**config.mk**
```make
export PLATFORM = ihp-sg13g2
export DESIGN_NAME = regfile_wb_sched_flat
export DESIGN_NICKNAME = d
export VERILOG_FILES = /design/src/rtl/regfile_wb_sched_if.sv /design/src/rtl/regfile_wb_sched.sv /design/src/flat_wrapper.sv
export SDC_FILE = /design/constraint.sdc
export NUM_CORES = 1
export LEC_CHECK = 0
export BUFFER_PORTS_ARGS = -buffer_cell sg13g2_buf_2
export CAP_MARGIN = 20
export CORE_ASPECT_RATIO = 0.8
export CORE_MARGIN = 17
export CORE_UTILIZATION = 52
export CTS_CLUSTER_SIZE = 6
export DETAILED_ROUTE_END_ITERATION = 10
export PLACE_DENSITY_LB_ADDON = 0.3
export SETUP_SLACK_MARGIN = 0.5
export SLEW_MARGIN = 20
export SYNTH_ARGS = -nofsm -noshare
export SYNTH_HDL_FRONTEND = slang
export SYNTH_SLANG_ARGS = --single-unit
export TNS_END_PERCENT = 100
```
**constraint.sdc**
```tcl
create_clock -name clk -period 2 [get_ports clk]
set_input_delay 0.6 -clock clk [delete_from_list [all_inputs] [get_ports clk]]
set_output_delay 0.6 -clock clk [all_outputs]
set_load 0.02 [all_outputs]
```
**src/rtl/regfile_wb_sched_if.sv**
```systemverilog
// Interface for the register-file write-back scheduler.
// The master side (requesters and issue stage) drives requests and reservations.
// The slave side (the scheduler) returns grants, reservation status, the
// pending scoreboard and the registered register-file write port.
interface regfile_wb_sched_if #(
    parameter int NREQ = 2,
    parameter int DW   = 32,
    parameter int AW   = 5
);
    logic [NREQ-1:0]      req_valid;
    logic [NREQ*AW-1:0]   req_addr;
    logic [NREQ*DW-1:0]   req_data;
    logic [NREQ-1:0]      req_ready;
    logic                 wr_hold;
    logic                 iss_valid;
    logic [AW-1:0]        iss_rd;
    logic                 iss_ready;
    logic [(1<<AW)-1:0]   pending;
    logic                 RegWrite;
    logic [AW-1:0]        Writeadd;
    logic [DW-1:0]        WriteData;

    modport master (
        output req_valid, req_addr, req_data, wr_hold, iss_valid, iss_rd,
        input  req_ready, iss_ready, pending, RegWrite, Writeadd, WriteData
    );

    modport slave (
        input  req_valid, req_addr, req_data, wr_hold, iss_valid, iss_rd,
        output req_ready, iss_ready, pending, RegWrite, Writeadd, WriteData
    );
endinterface

```
**src/rtl/regfile_wb_sched.sv**
```systemverilog
// Write-back scheduler: round-robin grant of NREQ requesters onto the single
// register-file write port, plus a pending-write scoreboard for hazard checks.
// Latency: grant is combinational, RegWrite/Writeadd/WriteData registered (1 cycle).
// Backpressure: req_ready is a one-hot grant, all zero under wr_hold or rst;
// iss_ready drops while the requested destination already has a write pending.
// Ports: clk, rst (synchronous, active-high), bus (slave modport of
// regfile_wb_sched_if carrying requests, grants, issue, scoreboard, write port).
module regfile_wb_sched #(
    parameter int NREQ = 2,
    parameter int DW   = 32,
    parameter int AW   = 5
) (
    input logic               clk,
    input logic               rst,
    regfile_wb_sched_if.slave bus
);
    localparam int PW   = (NREQ > 1) ? $clog2(NREQ) : 1;
    localparam int NREG = 1 << AW;

    logic [PW-1:0]   rr_q, rr_d;
    logic [NREQ-1:0] grant;
    logic            gnt_any;
    logic [PW-1:0]   gnt_idx;
    logic [AW-1:0]   gnt_addr;
    logic [DW-1:0]   gnt_data;

    logic            regwrite_q, regwrite_d;
    logic [AW-1:0]   writeadd_q, writeadd_d;
    logic [DW-1:0]   writedata_q, writedata_d;
    logic [NREG-1:0] pending_q, pending_d;

    logic            iss_ready;
    logic            reserve;

    // Round-robin scan starting at rr_ptr; first valid requester wins.
    always_comb begin : arb
        int idx;
        idx     = 0;
        grant   = '0;
        gnt_any = 1'b0;
        gnt_idx = '0;
        if (!rst && !bus.wr_hold) begin
            for (int k = 0; k < NREQ; k++) begin
                idx = (int'(rr_q) + k) % NREQ;
                if (!gnt_any && bus.req_valid[idx]) begin
                    grant[idx] = 1'b1;
                    gnt_idx    = PW'(idx);
                    gnt_any    = 1'b1;
                end
            end
        end
    end

    assign gnt_addr = bus.req_addr[int'(gnt_idx)*AW +: AW];
    assign gnt_data = bus.req_data[int'(gnt_idx)*DW +: DW];

    // Register 0 is hardwired, so it never needs a reservation.
    assign iss_ready = (bus.iss_rd == '0) | ~pending_q[bus.iss_rd];
    assign reserve   = bus.iss_valid & iss_ready & (bus.iss_rd != '0);

    always_comb begin : nxt
        rr_d        = rr_q;
        regwrite_d  = 1'b0;
        writeadd_d  = writeadd_q;
        writedata_d = writedata_q;
        pending_d   = pending_q;

        if (gnt_any) begin
            rr_d        = (gnt_idx == PW'(NREQ - 1)) ? '0 : gnt_idx + PW'(1);
            // Writes to register 0 are accepted but never reach the file.
            regwrite_d  = (gnt_addr != '0);
            writeadd_d  = gnt_addr;
            writedata_d = gnt_data;
        end

        if (reserve) begin
            pending_d[bus.iss_rd] = 1'b1;
        end
        // Clear is applied after reserve so it wins on a same-register collision.
        if (gnt_any && gnt_addr != '0) begin
            pending_d[gnt_addr] = 1'b0;
        end
        pending_d[0] = 1'b0;
    end

    always_ff @(posedge clk) begin
        if (rst) begin
            rr_q        <= '0;
            regwrite_q  <= 1'b0;
            writeadd_q  <= '0;
            writedata_q <= '0;
            pending_q   <= '0;
        end else begin
            rr_q        <= rr_d;
            regwrite_q  <= regwrite_d;
            writeadd_q  <= writeadd_d;
            writedata_q <= writedata_d;
            pending_q   <= pending_d;
        end
    end

    assign bus.req_ready = grant;
    assign bus.iss_ready = iss_ready;
    assign bus.pending   = pending_q;
    assign bus.RegWrite  = regwrite_q;
    assign bus.Writeadd  = writeadd_q;
    assign bus.WriteData = writedata_q;
endmodule

```
**src/flat_wrapper.sv**
```systemverilog
// flat-port wrapper written by rule: the top's interface ports become plain ports
module regfile_wb_sched_flat 
#(
    parameter int NREQ = 2,
    parameter int DW   = 32,
    parameter int AW   = 5
)
  (clk, rst, bus_req_valid, bus_req_addr, bus_req_data, bus_wr_hold, bus_iss_valid, bus_iss_rd, bus_req_ready, bus_iss_ready, bus_pending, bus_RegWrite, bus_Writeadd, bus_WriteData);
  regfile_wb_sched_if #(.NREQ(NREQ), .DW(DW), .AW(AW)) bus_i ();
  input logic clk;
  input logic rst;
  input wire logic [$bits(bus_i.req_valid)-1:0] bus_req_valid;
  input wire logic [$bits(bus_i.req_addr)-1:0] bus_req_addr;
  input wire logic [$bits(bus_i.req_data)-1:0] bus_req_data;
  input wire logic [$bits(bus_i.wr_hold)-1:0] bus_wr_hold;
  input wire logic [$bits(bus_i.iss_valid)-1:0] bus_iss_valid;
  input wire logic [$bits(bus_i.iss_rd)-1:0] bus_iss_rd;
  output wire logic [$bits(bus_i.req_ready)-1:0] bus_req_ready;
  output wire logic [$bits(bus_i.iss_ready)-1:0] bus_iss_ready;
  output wire logic [$bits(bus_i.pending)-1:0] bus_pending;
  output wire logic [$bits(bus_i.RegWrite)-1:0] bus_RegWrite;
  output wire logic [$bits(bus_i.Writeadd)-1:0] bus_Writeadd;
  output wire logic [$bits(bus_i.WriteData)-1:0] bus_WriteData;
  assign bus_i.req_valid = bus_req_valid;
  assign bus_i.req_addr = bus_req_addr;
  assign bus_i.req_data = bus_req_data;
  assign bus_i.wr_hold = bus_wr_hold;
  assign bus_i.iss_valid = bus_iss_valid;
  assign bus_i.iss_rd = bus_iss_rd;
  assign bus_req_ready = bus_i.req_ready;
  assign bus_iss_ready = bus_i.iss_ready;
  assign bus_pending = bus_i.pending;
  assign bus_RegWrite = bus_i.RegWrite;
  assign bus_Writeadd = bus_i.Writeadd;
  assign bus_WriteData = bus_i.WriteData;
  regfile_wb_sched #(.NREQ(NREQ), .DW(DW), .AW(AW)) u_core (.clk(clk), .rst(rst), .bus(bus_i));
endmodule
```
==> results of run 1 <==
-- how the worst max path moves through the flow --
| stage | startpoint | endpoint | slack (ns) | cells past startpoint |
|---|---|---|---|---|
| finish | bus_iss_rd[0] | bus_iss_ready | -0.09 | 9 |
| detailed placement | bus_iss_rd[0] | bus_iss_ready | -0.09 | 7 |
| global route | bus_iss_rd[0] | bus_iss_ready | -0.13 | 9 |
| CTS | bus_iss_rd[0] | bus_iss_ready | 0.03 | 7 |
| global placement | bus_iss_rd[0] | bus_iss_ready | -0.05 | 7 |
| floorplan | bus_iss_rd[3] | bus_iss_ready | 0.05 | 8 |
-- cells in the mapped netlist --
library cell	count
a22oi_1	2
a21oi_1	28
nor2_2	3
dfrbpq_1	70
buf_1	20
tielo	1
nand4_1	3
nor3_2	5
mux4_1	2
nor2_1	86
a221oi_1	17
tiehi	1
nor3_1	42
nand3_1	18
inv_1	27
and3_1	3
nand2b_1	10
mux2_1	56
o21ai_1	12
buf_8	4
and2_1	11
buf_4	6
and4_1	1
nor2b_1	15
and3_2	1
buf_2	6
nor4_1	8
or2_1	7
nor2b_2	1
nand2_1	16
mux2_2	1
nand3b_1	4
-- worst max-delay path: stages --
cell and delay, ns:
buf_16 0.05, buf_1 0.09, buf_8 0.09, mux2_1 0.15, nand3_1 0.06, and3_1 0.13
o21ai_1 0.09, nor3_2 0.11, buf_2 0.12
-- placed cells by master, fill, tap and decap left out, types with 2 or more instances in the layout --
| cell type | instances |
|---|---|
| tiehi | 70 |
| nand2_1 | 15 |
| nand2b_1 | 9 |
| and3_1 | 3 |
| nand3b_1 | 4 |
| buf_16 | 12 |
| buf_1 | 53 |
| a21oi_1 | 25 |
| nor4_1 | 8 |
| dfrbpq_1 | 69 |
| inv_1 | 36 |
| nor2_1 | 74 |
| a21oi_2 | 3 |
| and2_1 | 11 |
| a221oi_1 | 17 |
| buf_4 | 5 |
| mux2_1 | 54 |
| a22oi_1 | 2 |
| buf_2 | 174 |
| nor2_2 | 15 |
| nor3_1 | 27 |
| mux2_2 | 3 |
| nand4_1 | 3 |
| or2_1 | 7 |
| nand3_1 | 18 |
| o21ai_1 | 12 |
| nor2b_1 | 15 |
| mux4_1 | 2 |
| nor3_2 | 20 |
| buf_8 | 26 |
-- area by class of cell --
cell class                 instances  area (µm²)  share of cell area, %
clock inverter                    10        54.4                  0.481
sequential                        70        3430                   30.3
tie                               71         515                   4.55
clock buffer                      17         392                   3.46
inverter                          27         160                   1.41
multi-input combinational        352        3960                   35.0
timing repair buffer             253        2800                   24.8
-- repair_timing --
item	in CTS	in global routing
setup endpoints to repair	26	59
setup buffers	35	15
gates cloned	0	0
resized for setup	29	79
pin swaps	10	16
-- flip-flops by register name (all words and copies together), names as in the netlist --
name and count:
u_core.rr_q 1, u_core.bus.RegWrite 1, u_core.bus.Writeadd 5, u_core.bus.WriteData 32
u_core.bus.pending 31
-- logic make-up (layout without fill, tap and decap cells) --
family	after synthesis	count (layout)	share of synthesized area, %
AOI/OAI and AO/OA	59	59	8.14
buffers and inverters	63	307	6.81
DFF	70	70	44.2
muxes	59	59	14.3
other	2	71	0.187
and+or+nand+nor	234	234	26.3
-- power by group through the flow --
stage / logic (mW) / registers, mW / clock network [mW]
2_1_floorplan: 0.209 / 2.03 / 0
3_3_place_gp: 0.372 / 2.00 / 0
3_5_place_dp: 0.381 / 2.00 / 0
4_1_cts: 0.411 / 1.98 / 1.03
5_1_grt: 0.508 / 1.98 / 1.10
6_report: 0.473 / 1.98 / 1.02
-- layer usage --
metal / part of all wire (%) / up-vias / GRT usage (%)
Metal1: - / 2280 / -
Metal2: 53 / 2157 / 28.4
Metal3: 41 / 224 / 17.2
Metal4: 6.2 / 5 / 0.534
Metal5: 0.25 / - / 0
==> results.txt, run 1 <==
- Clock Latency Late Sink: 0.33 ns
* Antenna violations before repair: 0
* Clk root buf: buf_4
- The die covers 24400 µm².
- Run status: finished, violations left
- Detailed Route Iter0 Violations: 334
- For this design the static power due to leakage is 285 nW.
- Detail Route Antenna Nets: 0
- The share of total power dissipated in combinational logic is 13.6%.
* Number of well taps: 0
- The startpoint identified for the worst register-to-register timing path is u_core.bus.pending[2]$_SDFF_PP0_.
* Average vias per placed instance: 5.83
- Power share of the clock group: 29.3%
* Area of all placed cells without fillers: 11300 µm²
* Final Max Tran Viols: 0
- Flop and latch count out of synthesis: 70
- Summed over all nets, the half-perimeter wirelength after detailed placement is 15.7 mm.
- VDD sags by at most 4010 µV.
* Worst EP required: 1.40 ns
- The routed design uses 8.82 mm of Metal3 wire.
- Power density normalized to cell area: 307 nW/µm²
- Bufs on Longest Clock Path: 2
- Overflow left after global routing: 0
- Actual slew at the worst max-slew pin: 0.336 ns
* Internal Dissipation: 2.81 mW
- Yosys top cell area share: 44.2%
* Violations in the final reports: max-fanout violations, negative setup slack
* Portion of total power attributed to sequential cells: 57.1%
* Register-to-Register Setup Slack: 0.17 ns
- Mean routed wirelength per cell: 27.1 µm
- From left edge to right edge, the die measures 171 µm.
* Pin count of the biggest net entering global routing: 17
- Synthesis handed over a netlist of 487 instances.
- Of all nets on the critical path, the largest fanout is 5.
- Number of maximum-capacitance constraint violations: 0
- TNS Setup: -0.128 ns
- Final Hold Vio Count: 0
* Placed instance area: 9720 µm²
- Placed Cells incl. Taps: 723
- After floorplanning, the core was sized to cover 14400 µm².
- Measured in cells, the most critical reg-to-reg path has a length of 16.
- Sorting the synthesized cells by area gives the leading types as dfrbpq_1, mux2_1, nor2_1.
- Clock-pin slew on the worst setup and hold paths: 0.03 ns
* N_diodes: 0
* Switch Pwr: 0.661 mW
- The critical path is of the in2out type.
* Unrepaired setup endpoints after global routing: yes
- Net total in the final layout: 877
* Fraction of layout instances using a drive strength above 1: 33.0%
- Fin worst setup slack: -0.0885 ns
* Library cell occupying the most area in the post-synthesis netlist: dfrbpq_1
- Final core utilization: 78.7%
- Worst-case hold path end point: u_core.bus.WriteData[25]$_SDFFE_PP0P_
- Share of the yosys chip area belonging to registers: 44.2%
- At the worst endpoint, the arrival time is 1.49 ns.
- Length of routed wiring on Metal2: 11.4 mm
* Crit path capture type: primary output
- The min-delay analysis places its worst path in the category reg2reg.
- After synthesis the cells add up to 7750 µm².
- The endpoint identified for the worst register-to-register timing path is u_core.bus.pending[11]$_SDFF_PP0_.
- Setup violations remaining at the end of the flow were counted as 3.
- Sinks on Clock Net: 70
* Number of max-fanout violations in the final report: 1
- Startpoint types: primary input
* Timing-limited maximum frequency: 479 MHz
- Metal4 Wirelength: 1.35 mm
- The clock arrives with 0.00603 ns of skew.
* Input/output buffers: 156
- Overall track demand over capacity in global routing: 11.2%
- Launch point of the worst hold path: u_core.bus.WriteData[25]$_SDFFE_PP0P_
* Clock tree from TritonCTS: built
- Net switching is 19.0% of the power.
- Before antenna repair, the detailed router went through 4 iterations.
- Compared with the post-synthesis result, the final layout area differs by 46.0%.
- Placement Setup Slack: -0.0866 ns
- Number of top-level pins: 158
- Hold Path Stages: 2
- The filler cells instantiated in the layout total 581.
- Num CTS Buffers: 17
- Post-cts hold buffer count: 0
* Yosys warnings: 1
* Remaining DRCs: 0
* Count of vias placed by the detailed router: 4666
- After synthesis, the netlist uses 32 different library cells.
- Relative slew slack: 86.6%
- Shortest clock period the worst path allows after layout: 2.09 ns
- Site Rows: 28
- Post-layout total power: 3.47 mW
* Share of the clock period used by the worst path: 104%
* Vertical die dimension: 143 µm
- Starting density of the core: 53.9%
- Post-Route WL: 21.6 mm
- H-tree levels: 4
* Number of global-route vias before repair: 4583
- The first global-routing pass estimated 30.5 mm of wire.
* Average footprint of a synthesized cell: 15.9 µm²
* Final Non-Filler Cells: 800
- At the end of routability-driven placement, the weighted congestion stood at 0.579.
- Final worst hold slack: 0.313 ns
Note: power is estimated with default switching activity, not from simulation.
==> run 2: changes to the inputs <==
- BUFFER_PORTS_ARGS: -buffer_cell sg13g2_buf_2 -> -buffer_cell sg13g2_buf_4
- CORE_MARGIN: 17 -> default
- SKIP_LAST_GASP: default -> 1
==> run 2 against run 1 <==
Net effect: the flow still finishes with violations (max-fanout violations, negative setup slack); die area rose by 1.3%; cell count rose by 0.50%; sequential share of layout area fell by 1.4 points; setup slack got worse by 0.14 ns; routed wire length rose by 3.8%; via count rose by 1.2%; clock power barely moved; worst hold slack improved by 0.0057 ns; sequential cell count did not move; critical path type is now in2reg; largest power group unchanged.
==> results.txt, run 2 (synthesis gave the netlist of run 1 again) <==
- H-tree levels: 4 (unchanged)
- Hold Path Stages: 2 (unchanged)
* Detailed Route Iter0 Violations: 408 (was 334)
- The path depth of the worst reg2reg path is 18 (was 16).
- DP Wirelength: 16.2 mm (was 15.7 mm)
- The number of hold violations in the final report was 0 (unchanged).
* Leakage Power: 269 nW (was 285 nW)
- The width of the die was 172 µm (was 171 µm).
- Clock tree from TritonCTS: built (unchanged)
* Overflow left after global routing: 0 (unchanged)
- Actual slew at the worst max-slew pin: 0.327 ns (was 0.336 ns)
* Power density normalized to cell area: 297 nW/µm² (was 307 nW/µm²)
* Starting density of the core: 53.9% (unchanged)
* Unrepaired setup endpoints after global routing: yes (unchanged)
* Remaining DRCs: 0 (unchanged)
* Clock Latency Late Sink: 0.34 ns (was 0.33 ns)
- The antenna diode instance count was 0 (unchanged).
* Antenna violations before repair: 0 (unchanged)
- The highest net fanout along the worst path came to 8 (was 5).
- Violations in the final reports: max-fanout violations, negative setup slack (unchanged)
- The total number of clock tree sinks is 70 (unchanged).
* Number of maximum-capacitance constraint violations: 0 (unchanged)
- Number of max-fanout violations in the final report: 1 (unchanged)
- Worst-case vdd ir drop: 5670 µV (was 4010 µV)
* Relative area change from synthesis to final layout: 53.0% (was 46.0%)
* Vertical die dimension: 144 µm (was 143 µm)
- The final net count came to 881 (was 877).
- Clk root buf: buf_4 (unchanged)
- Num CTS Buffers: 17 (unchanged)
- The count of buffers from port buffering was 156 (unchanged).
- The final routed wire length divided by cell count is 28.0 µm (was 27.1 µm).
* WS Path Type: in2reg (was in2out)
- The endpoint required time on the critical path is 2.19 ns (was 1.40 ns).
- Crit path capture type: flop (was primary output)
- The number of global-route vias before repair is 4622 (was 4583).
- Number of top-level pins: 158 (unchanged)
* Final Non-Filler Cells: 804 (was 800)
- The final worst slack was -0.232 ns (was -0.0885 ns).
- The largest buffer count on any clock path is 2 (unchanged).
- Number of flip-flops in the largest register: 32 (unchanged)
- Hold/Removal Path Class: reg2reg (unchanged)
- Post-cts hold buffer count: 0 (unchanged)
* Pre-Repair DR Iteration Count: 5 (was 4)
* Post-layout total power: 3.53 mW (was 3.47 mW)
* Run status: finished, violations left (unchanged)
* Site Rows: 28 (unchanged)
- Count of vias placed by the detailed router: 4720 (was 4666)
* Final Max Tran Viols: 0 (unchanged)
* Startpoint types: primary input (unchanged)
- Most common cell after layout, fill and taps aside: buf_4 (was buf_2)
- The wire length after detailed routing is 22.5 mm (was 21.6 mm).
- The final clock period utilization by the worst path is 112% (was 104%).
- The layout cell share with drive strength beyond 1 came to 29.1% (was 33.0%).
- The clock input transition at the sequential cells of the worst setup and hold paths is 0.03 ns (about the same).
- The maximum number of pins on one net before global-route repair is 17 (unchanged).
* Shortest clock period the worst path allows after layout: 2.23 ns (was 2.09 ns)
- The cell count after placement is 722 (was 723).
- Timing-limited maximum frequency: 448 MHz (was 479 MHz)
- Global-route wire length before repair: 32.3 mm (was 30.5 mm)
- Final core utilization: 82.5% (was 78.7%)
* TNS Setup: -1.47 ns (was -0.128 ns)
- The worst clock skew is 0.00699 ns (was 0.00603 ns).
* Placer Congestion: 0.579 (about the same)
- Average vias per placed instance: 5.87 (was 5.83)
- The worst path arrival time came to 2.42 ns (was 1.49 ns).
- Final setup violation count: 8 (was 3)
- Relative slew slack: 87.0% (was 86.6%)
- The placement-stage worst setup slack was -0.0504 ns (was -0.0866 ns).
- Core Footprint: 14400 µm² (unchanged)
* Detail Route Antenna Nets: 0 (unchanged)
* Number of well taps: 0 (unchanged)
* Full die area: 24700 µm² (was 24400 µm²)
- Register-to-Register Setup Slack: -0.05 ns (was 0.17 ns)
* Most used cells in the layout excluding fill and tap cells: buf_4, nor2_1, buf_1 (was buf_2, nor2_1, tiehi)
* Overall track demand over capacity in global routing: 11.6% (was 11.2%)
[run 2: changes by cell type in the layout (fill, tap and decap cells not counted), sizes merged]
cell and change:
buf +4
[run 2: power breakdown]
part / switching (mW) / internal [mW]
combinational: 0.238 / 0.275
sequential: 0.0234 / 1.96
clock: 0.412 / 0.617
total: 0.673 / 2.85
[run 2: timing repair]
item                       in CTS  in global routing
resized for setup              22                 45
hold endpoints to repair        0                  0
setup endpoints to repair      12                 53
pin swaps                       8                 16
setup buffers                  34                 21
[run 2: routing by layer]
metal / GRT usage, % / up-vias / wire, µm
Metal2: 29.8 / 2123 / 11700
Metal5: 0 / - / 108
Metal4: 0.391 / 13 / 1580
Metal1: - / 2297 / -
Metal3: 17.3 / 287 / 9060
[run 2: worst paths after layout]
kind / start / to
hold / removal: u_core.bus.WriteData[5]$_SDFFE_PP0P_ / u_core.bus.WriteData[5]$_SDFFE_PP0P_
setup reg to reg: u_core.bus.pending[2]$_SDFF_PP0_ / u_core.bus.pending[11]$_SDFF_PP0_
hold reg to reg: u_core.bus.WriteData[5]$_SDFFE_PP0P_ / u_core.bus.WriteData[5]$_SDFFE_PP0P_
setup / recovery: bus_iss_rd[0] / u_core.bus.pending[11]$_SDFF_PP0_
[run 2: metrics by stage]
step           hold WS [ns]  instance area [µm²]
2_1_floorplan         0.303                 8360
6_report              0.318                11900
5_1_grt               0.327                11900
3_3_place_gp          0.305                10600
3_5_place_dp          0.306                10600
4_1_cts               0.320                11500
[run 2: layout make-up]
class	count	area [µm²]
tie	71	515
clock inverter	10	54.4
sequential	70	3430
inverter	27	161
multi-input combinational	352	3880
clock buffer	17	392
timing repair buffer	257	3430
fill	524	2510
[run 2: critical path: stages]
cell	delay, ns
buf_16	0.05
buf_16	0.07
nand2b_1	0.09
nand3_1	0.12
a221oi_1	0.22
buf_1	0.12
buf_1	0.08
buf_2	0.08
buf_1	0.06
buf_1	0.06
buf_1	0.07
buf_1	0.07
buf_1	0.07
buf_2	0.08
buf_1	0.06
buf_1	0.06
buf_2	0.07
buf_8	0.07
nand3b_1	0.12
a221oi_1	0.17
==> run 3: changes to the inputs <==
- PLACE_DENSITY_LB_ADDON: 0.3 -> 0.15
==> run 3 against run 2 <==
Net effect: the flow still finishes with violations (max-fanout violations, negative setup slack); first-iteration DRC count shrank 44%; clock power is essentially flat; final area shrank 3.8%; worst hold slack lost 0.0029 ns; critical path depth shrank 13; routed wire length shrank 10%; total power shrank 1.3%; core utilization shrank 3.1 points; maximum frequency grew 8.8%; sequential cell count is the same; clock skew grew 0.0012 ns; via count shrank 7.3%; critical endpoint is now bus_iss_ready.
==> results.txt, run 3 (synthesis gave the netlist of run 1 again) <==
- Leakage Power: 288 nW (was 269 nW)
* Global-route wire length before repair: 30.5 mm (was 32.3 mm)
* Worst-case hold path end point: u_core.bus.WriteData[20]$_SDFFE_PP0P_ (was u_core.bus.WriteData[5]$_SDFFE_PP0P_)
- The placement-stage worst setup slack is -0.0444 ns (was -0.0504 ns).
- The count of buffers from port buffering is 156 (unchanged).
- The worst hold path startpoint is u_core.bus.WriteData[20]$_SDFFE_PP0P_ (was u_core.bus.WriteData[5]$_SDFFE_PP0P_).
- Final Hold Vio Count: 0 (unchanged)
* Detailed Route Iter0 Violations: 229 (was 408)
- Average vias per placed instance: 5.73 (was 5.87)
- Antenna violations before repair: 0 (unchanged)
- Worst R2R End: u_core.bus.pending[19]$_SDFF_PP0_ (was u_core.bus.pending[11]$_SDFF_PP0_)
* Relative area change from synthesis to final layout: 47.2% (was 53.0%)
- Detail Route Antenna Nets: 0 (unchanged)
- The number of global-route vias before repair is 4521 (was 4622).
- Overflow left after global routing: 0 (unchanged)
* Starting density of the core: 53.9% (unchanged)
* Remaining DRCs: 0 (unchanged)
- The clock input transition at the sequential cells of the worst setup and hold paths came to 0.03 ns (about the same).
- Post-Route WL: 20.2 mm (was 22.5 mm)
- Timing-limited maximum frequency: 488 MHz (was 448 MHz)
- WS Path Type: in2out (was in2reg)
- The detailed-router iteration count before antenna repair came to 5 (unchanged).
- The most frequent cell on the critical path is buf_4 (was buf_1).
- Maximum single-stage delay on the critical path: 0.23 ns (was 0.22 ns)
* Hold/Removal Path Class: reg2reg (unchanged)
* Register-to-Register Setup Slack: 0.63 ns (was -0.05 ns)
* Clock tree from TritonCTS: built (unchanged)
- The final period demand of the worst path came to 2.05 ns (was 2.23 ns).
- Full die area: 24700 µm² (unchanged)
- The latest clock arrival within the worst-skew pair was 0.33 ns (was 0.34 ns).
* Cell at the slowest stage of the critical path: a221oi_1 (unchanged)
- Placed instance area: 10500 µm² (was 10600 µm²)
* Startpoint types: primary input (unchanged)
- Net total in the final layout: 840 (was 881)
- The layout cell share with drive strength beyond 1 was 28.0% (was 29.1%).
* Power density normalized to cell area: 305 nW/µm² (was 297 nW/µm²)
- Area of all placed cells without fillers: 11400 µm² (was 11900 µm²)
* Fin worst setup slack: -0.0507 ns (was -0.232 ns)
- The final RePlAce weighted congestion came to 0.543 (was 0.579).
* Die W: 172 µm (unchanged)
- Vertical die dimension: 144 µm (unchanged)
* Sinks on Clock Net: 70 (unchanged)
* DP Wirelength: 15.7 mm (was 16.2 mm)
- The normalized max-slew margin came to 87.3% (was 87.0%).
- The number of max-cap violations was 0 (unchanged).
- Peak fanout along the critical path: 8 (unchanged)
- The path depth of the worst reg2reg path was 8 (was 18).
- The final cell utilization of the core is 79.4% (was 82.5%).
* Number of well taps: 0 (unchanged)
- The final clock period utilization by the worst path came to 103% (was 112%).
- The worst clock skew is 0.00821 ns (was 0.00699 ns).
- Most common cell after layout, fill and taps aside: buf_4 (unchanged)
* Unrepaired setup endpoints after global routing: yes (unchanged)
- Final worst hold slack: 0.315 ns (was 0.318 ns)
* TNS Setup: -0.0507 ns (was -1.47 ns)
- The final routed wire length divided by cell count was 26.5 µm (was 28.0 µm).
- Startpoint of the most critical register-to-register path: u_core.rr_q$_SDFFE_PP0P_ (was u_core.bus.pending[2]$_SDFF_PP0_)
- Count of vias placed by the detailed router: 4374 (was 4720)
- Overall track demand over capacity in global routing: 10.7% (was 11.6%)
- The filler cell count in the final layout came to 572 (was 524).
- Worst EP required: 1.40 ns (was 2.19 ns)
* Register Area: 3430 µm² (about the same)
- The antenna diode instance count is 0 (unchanged).
- The number of max-slew violations in the final report was 0 (unchanged).
- The total clock buffers created by CTS was 17 (unchanged).
* Crit-path cells: buf_4 > and3_1 > nor2b_1 > a221oi_1 > o21ai_1 > nor3_2 > buf_4 (was buf_16 > buf_16 > nand2b_1 > nand3_1 > a221oi_1 > buf_1 > buf_1 > buf_2 > buf_1 > buf_1 > buf_1 > buf_1 > buf_1 > buf_2 > buf_1 > buf_1 > buf_2 > buf_8 > nand3b_1 > a221oi_1)
* Most used cells in the layout excluding fill and tap cells: buf_4, nor2_1, dfrbpq_1, tiehi, mux2_1 (was buf_4, nor2_1, buf_1)
* H-tree levels: 4 (unchanged)
- Run status: finished, violations left (unchanged)
- The number of flip-flops under the largest register name came to 32 (unchanged).
- The final number of setup-violating endpoints was 1 (was 8).
* Arrival time at the worst endpoint: 1.45 ns (was 2.42 ns)
- The area of the placeable core came to 14400 µm² (unchanged).
- Multi-input gate area in the final layout: 3830 µm² (was 3880 µm²)
- The number of max-fanout violations in the final report is 1 (unchanged).
* Number of top-level pins: 158 (unchanged)
- Crit path capture type: primary output (was flop)
- Hold Path Stages: 2 (unchanged)
* Worst-case vdd ir drop: 3770 µV (was 5670 µV)
* Clk root buf: buf_4 (unchanged)
- Violations in the final reports: max-fanout violations, negative setup slack (unchanged).
* Post-cts hold buffer count: 0 (unchanged)
- The largest buffer count on any clock path is 2 (unchanged).
- The floorplan row count came to 28 (unchanged).
- Actual slew at the worst max-slew pin: 0.319 ns (was 0.327 ns)
- Pin count of the biggest net entering global routing: 17 (unchanged)
==> run 3: cell types whose count changed in the layout (fill, tap and decap cells not counted), moves of 3 or more <==
cell | previous run | this run
buf_1 | 73 | 41
buf_2 | 16 | 8
nor3_1 | 36 | 40
nor3_2 | 11 | 7
buf_4 | 153 | 156
==> run 3: timing repair <==
action	CTS	global route
gates resized for setup	18	18
setup buffers	10	8
pin swaps	10	9
hold endpoints to repair	0	0
setup endpoints to repair	8	28
==> run 3: worst max path at each step <==
stage	startpoint	end	depth (start not counted)
2_1_floorplan	bus_iss_rd[3]	bus_iss_ready	8
3_3_place_gp	bus_iss_rd[0]	bus_iss_ready	8
3_5_place_dp	bus_iss_rd[0]	bus_iss_ready	8
4_1_cts	bus_iss_rd[0]	bus_iss_ready	8
5_1_grt	bus_iss_rd[0]	bus_iss_ready	7
6_report	bus_iss_rd[2]	bus_iss_ready	7
==> run 3: final cells by class <==
class,instances,share of cell area [%]
Sequential cell,70,30.0
Multi-Input combinational cell,352,33.6
Tie cell,71,4.51
Clock buffer,17,3.43
Timing Repair Buffer,216,26.6
Inverter,27,1.40
Clock inverter,10,0.477
==> run 3: where the power goes <==
group	total, mW	internal, mW	switching, mW
sequential	1.98	1.96	0.0219
clock	1.02	0.617	0.403
combinational	0.478	0.257	0.221
total	3.48	2.84	0.645
==> run 3: through the flow <==
step	std cells	power [mW]
floorplan	556	2.23
global placement	718	2.43
detailed placement	718	2.44
CTS	755	3.48
global route	763	3.60
finish	763	3.48
==> run 3: critical path, delay by kind of cell <==
kind	cells	cell delay, ns
AOI/OAI and AO/OA	2	0.36
buffers and inverters	2	0.19
and+or+nand+nor	3	0.29
==> run 3: per-layer routing <==
| layer | global-route usage (%) | wire, µm |
|---|---|---|
| Metal2 | 26.1 | 10600 |
| Metal3 | 17.4 | 8900 |
| Metal4 | 0.0355 | 712 |
| Metal5 | 0 | 17 |
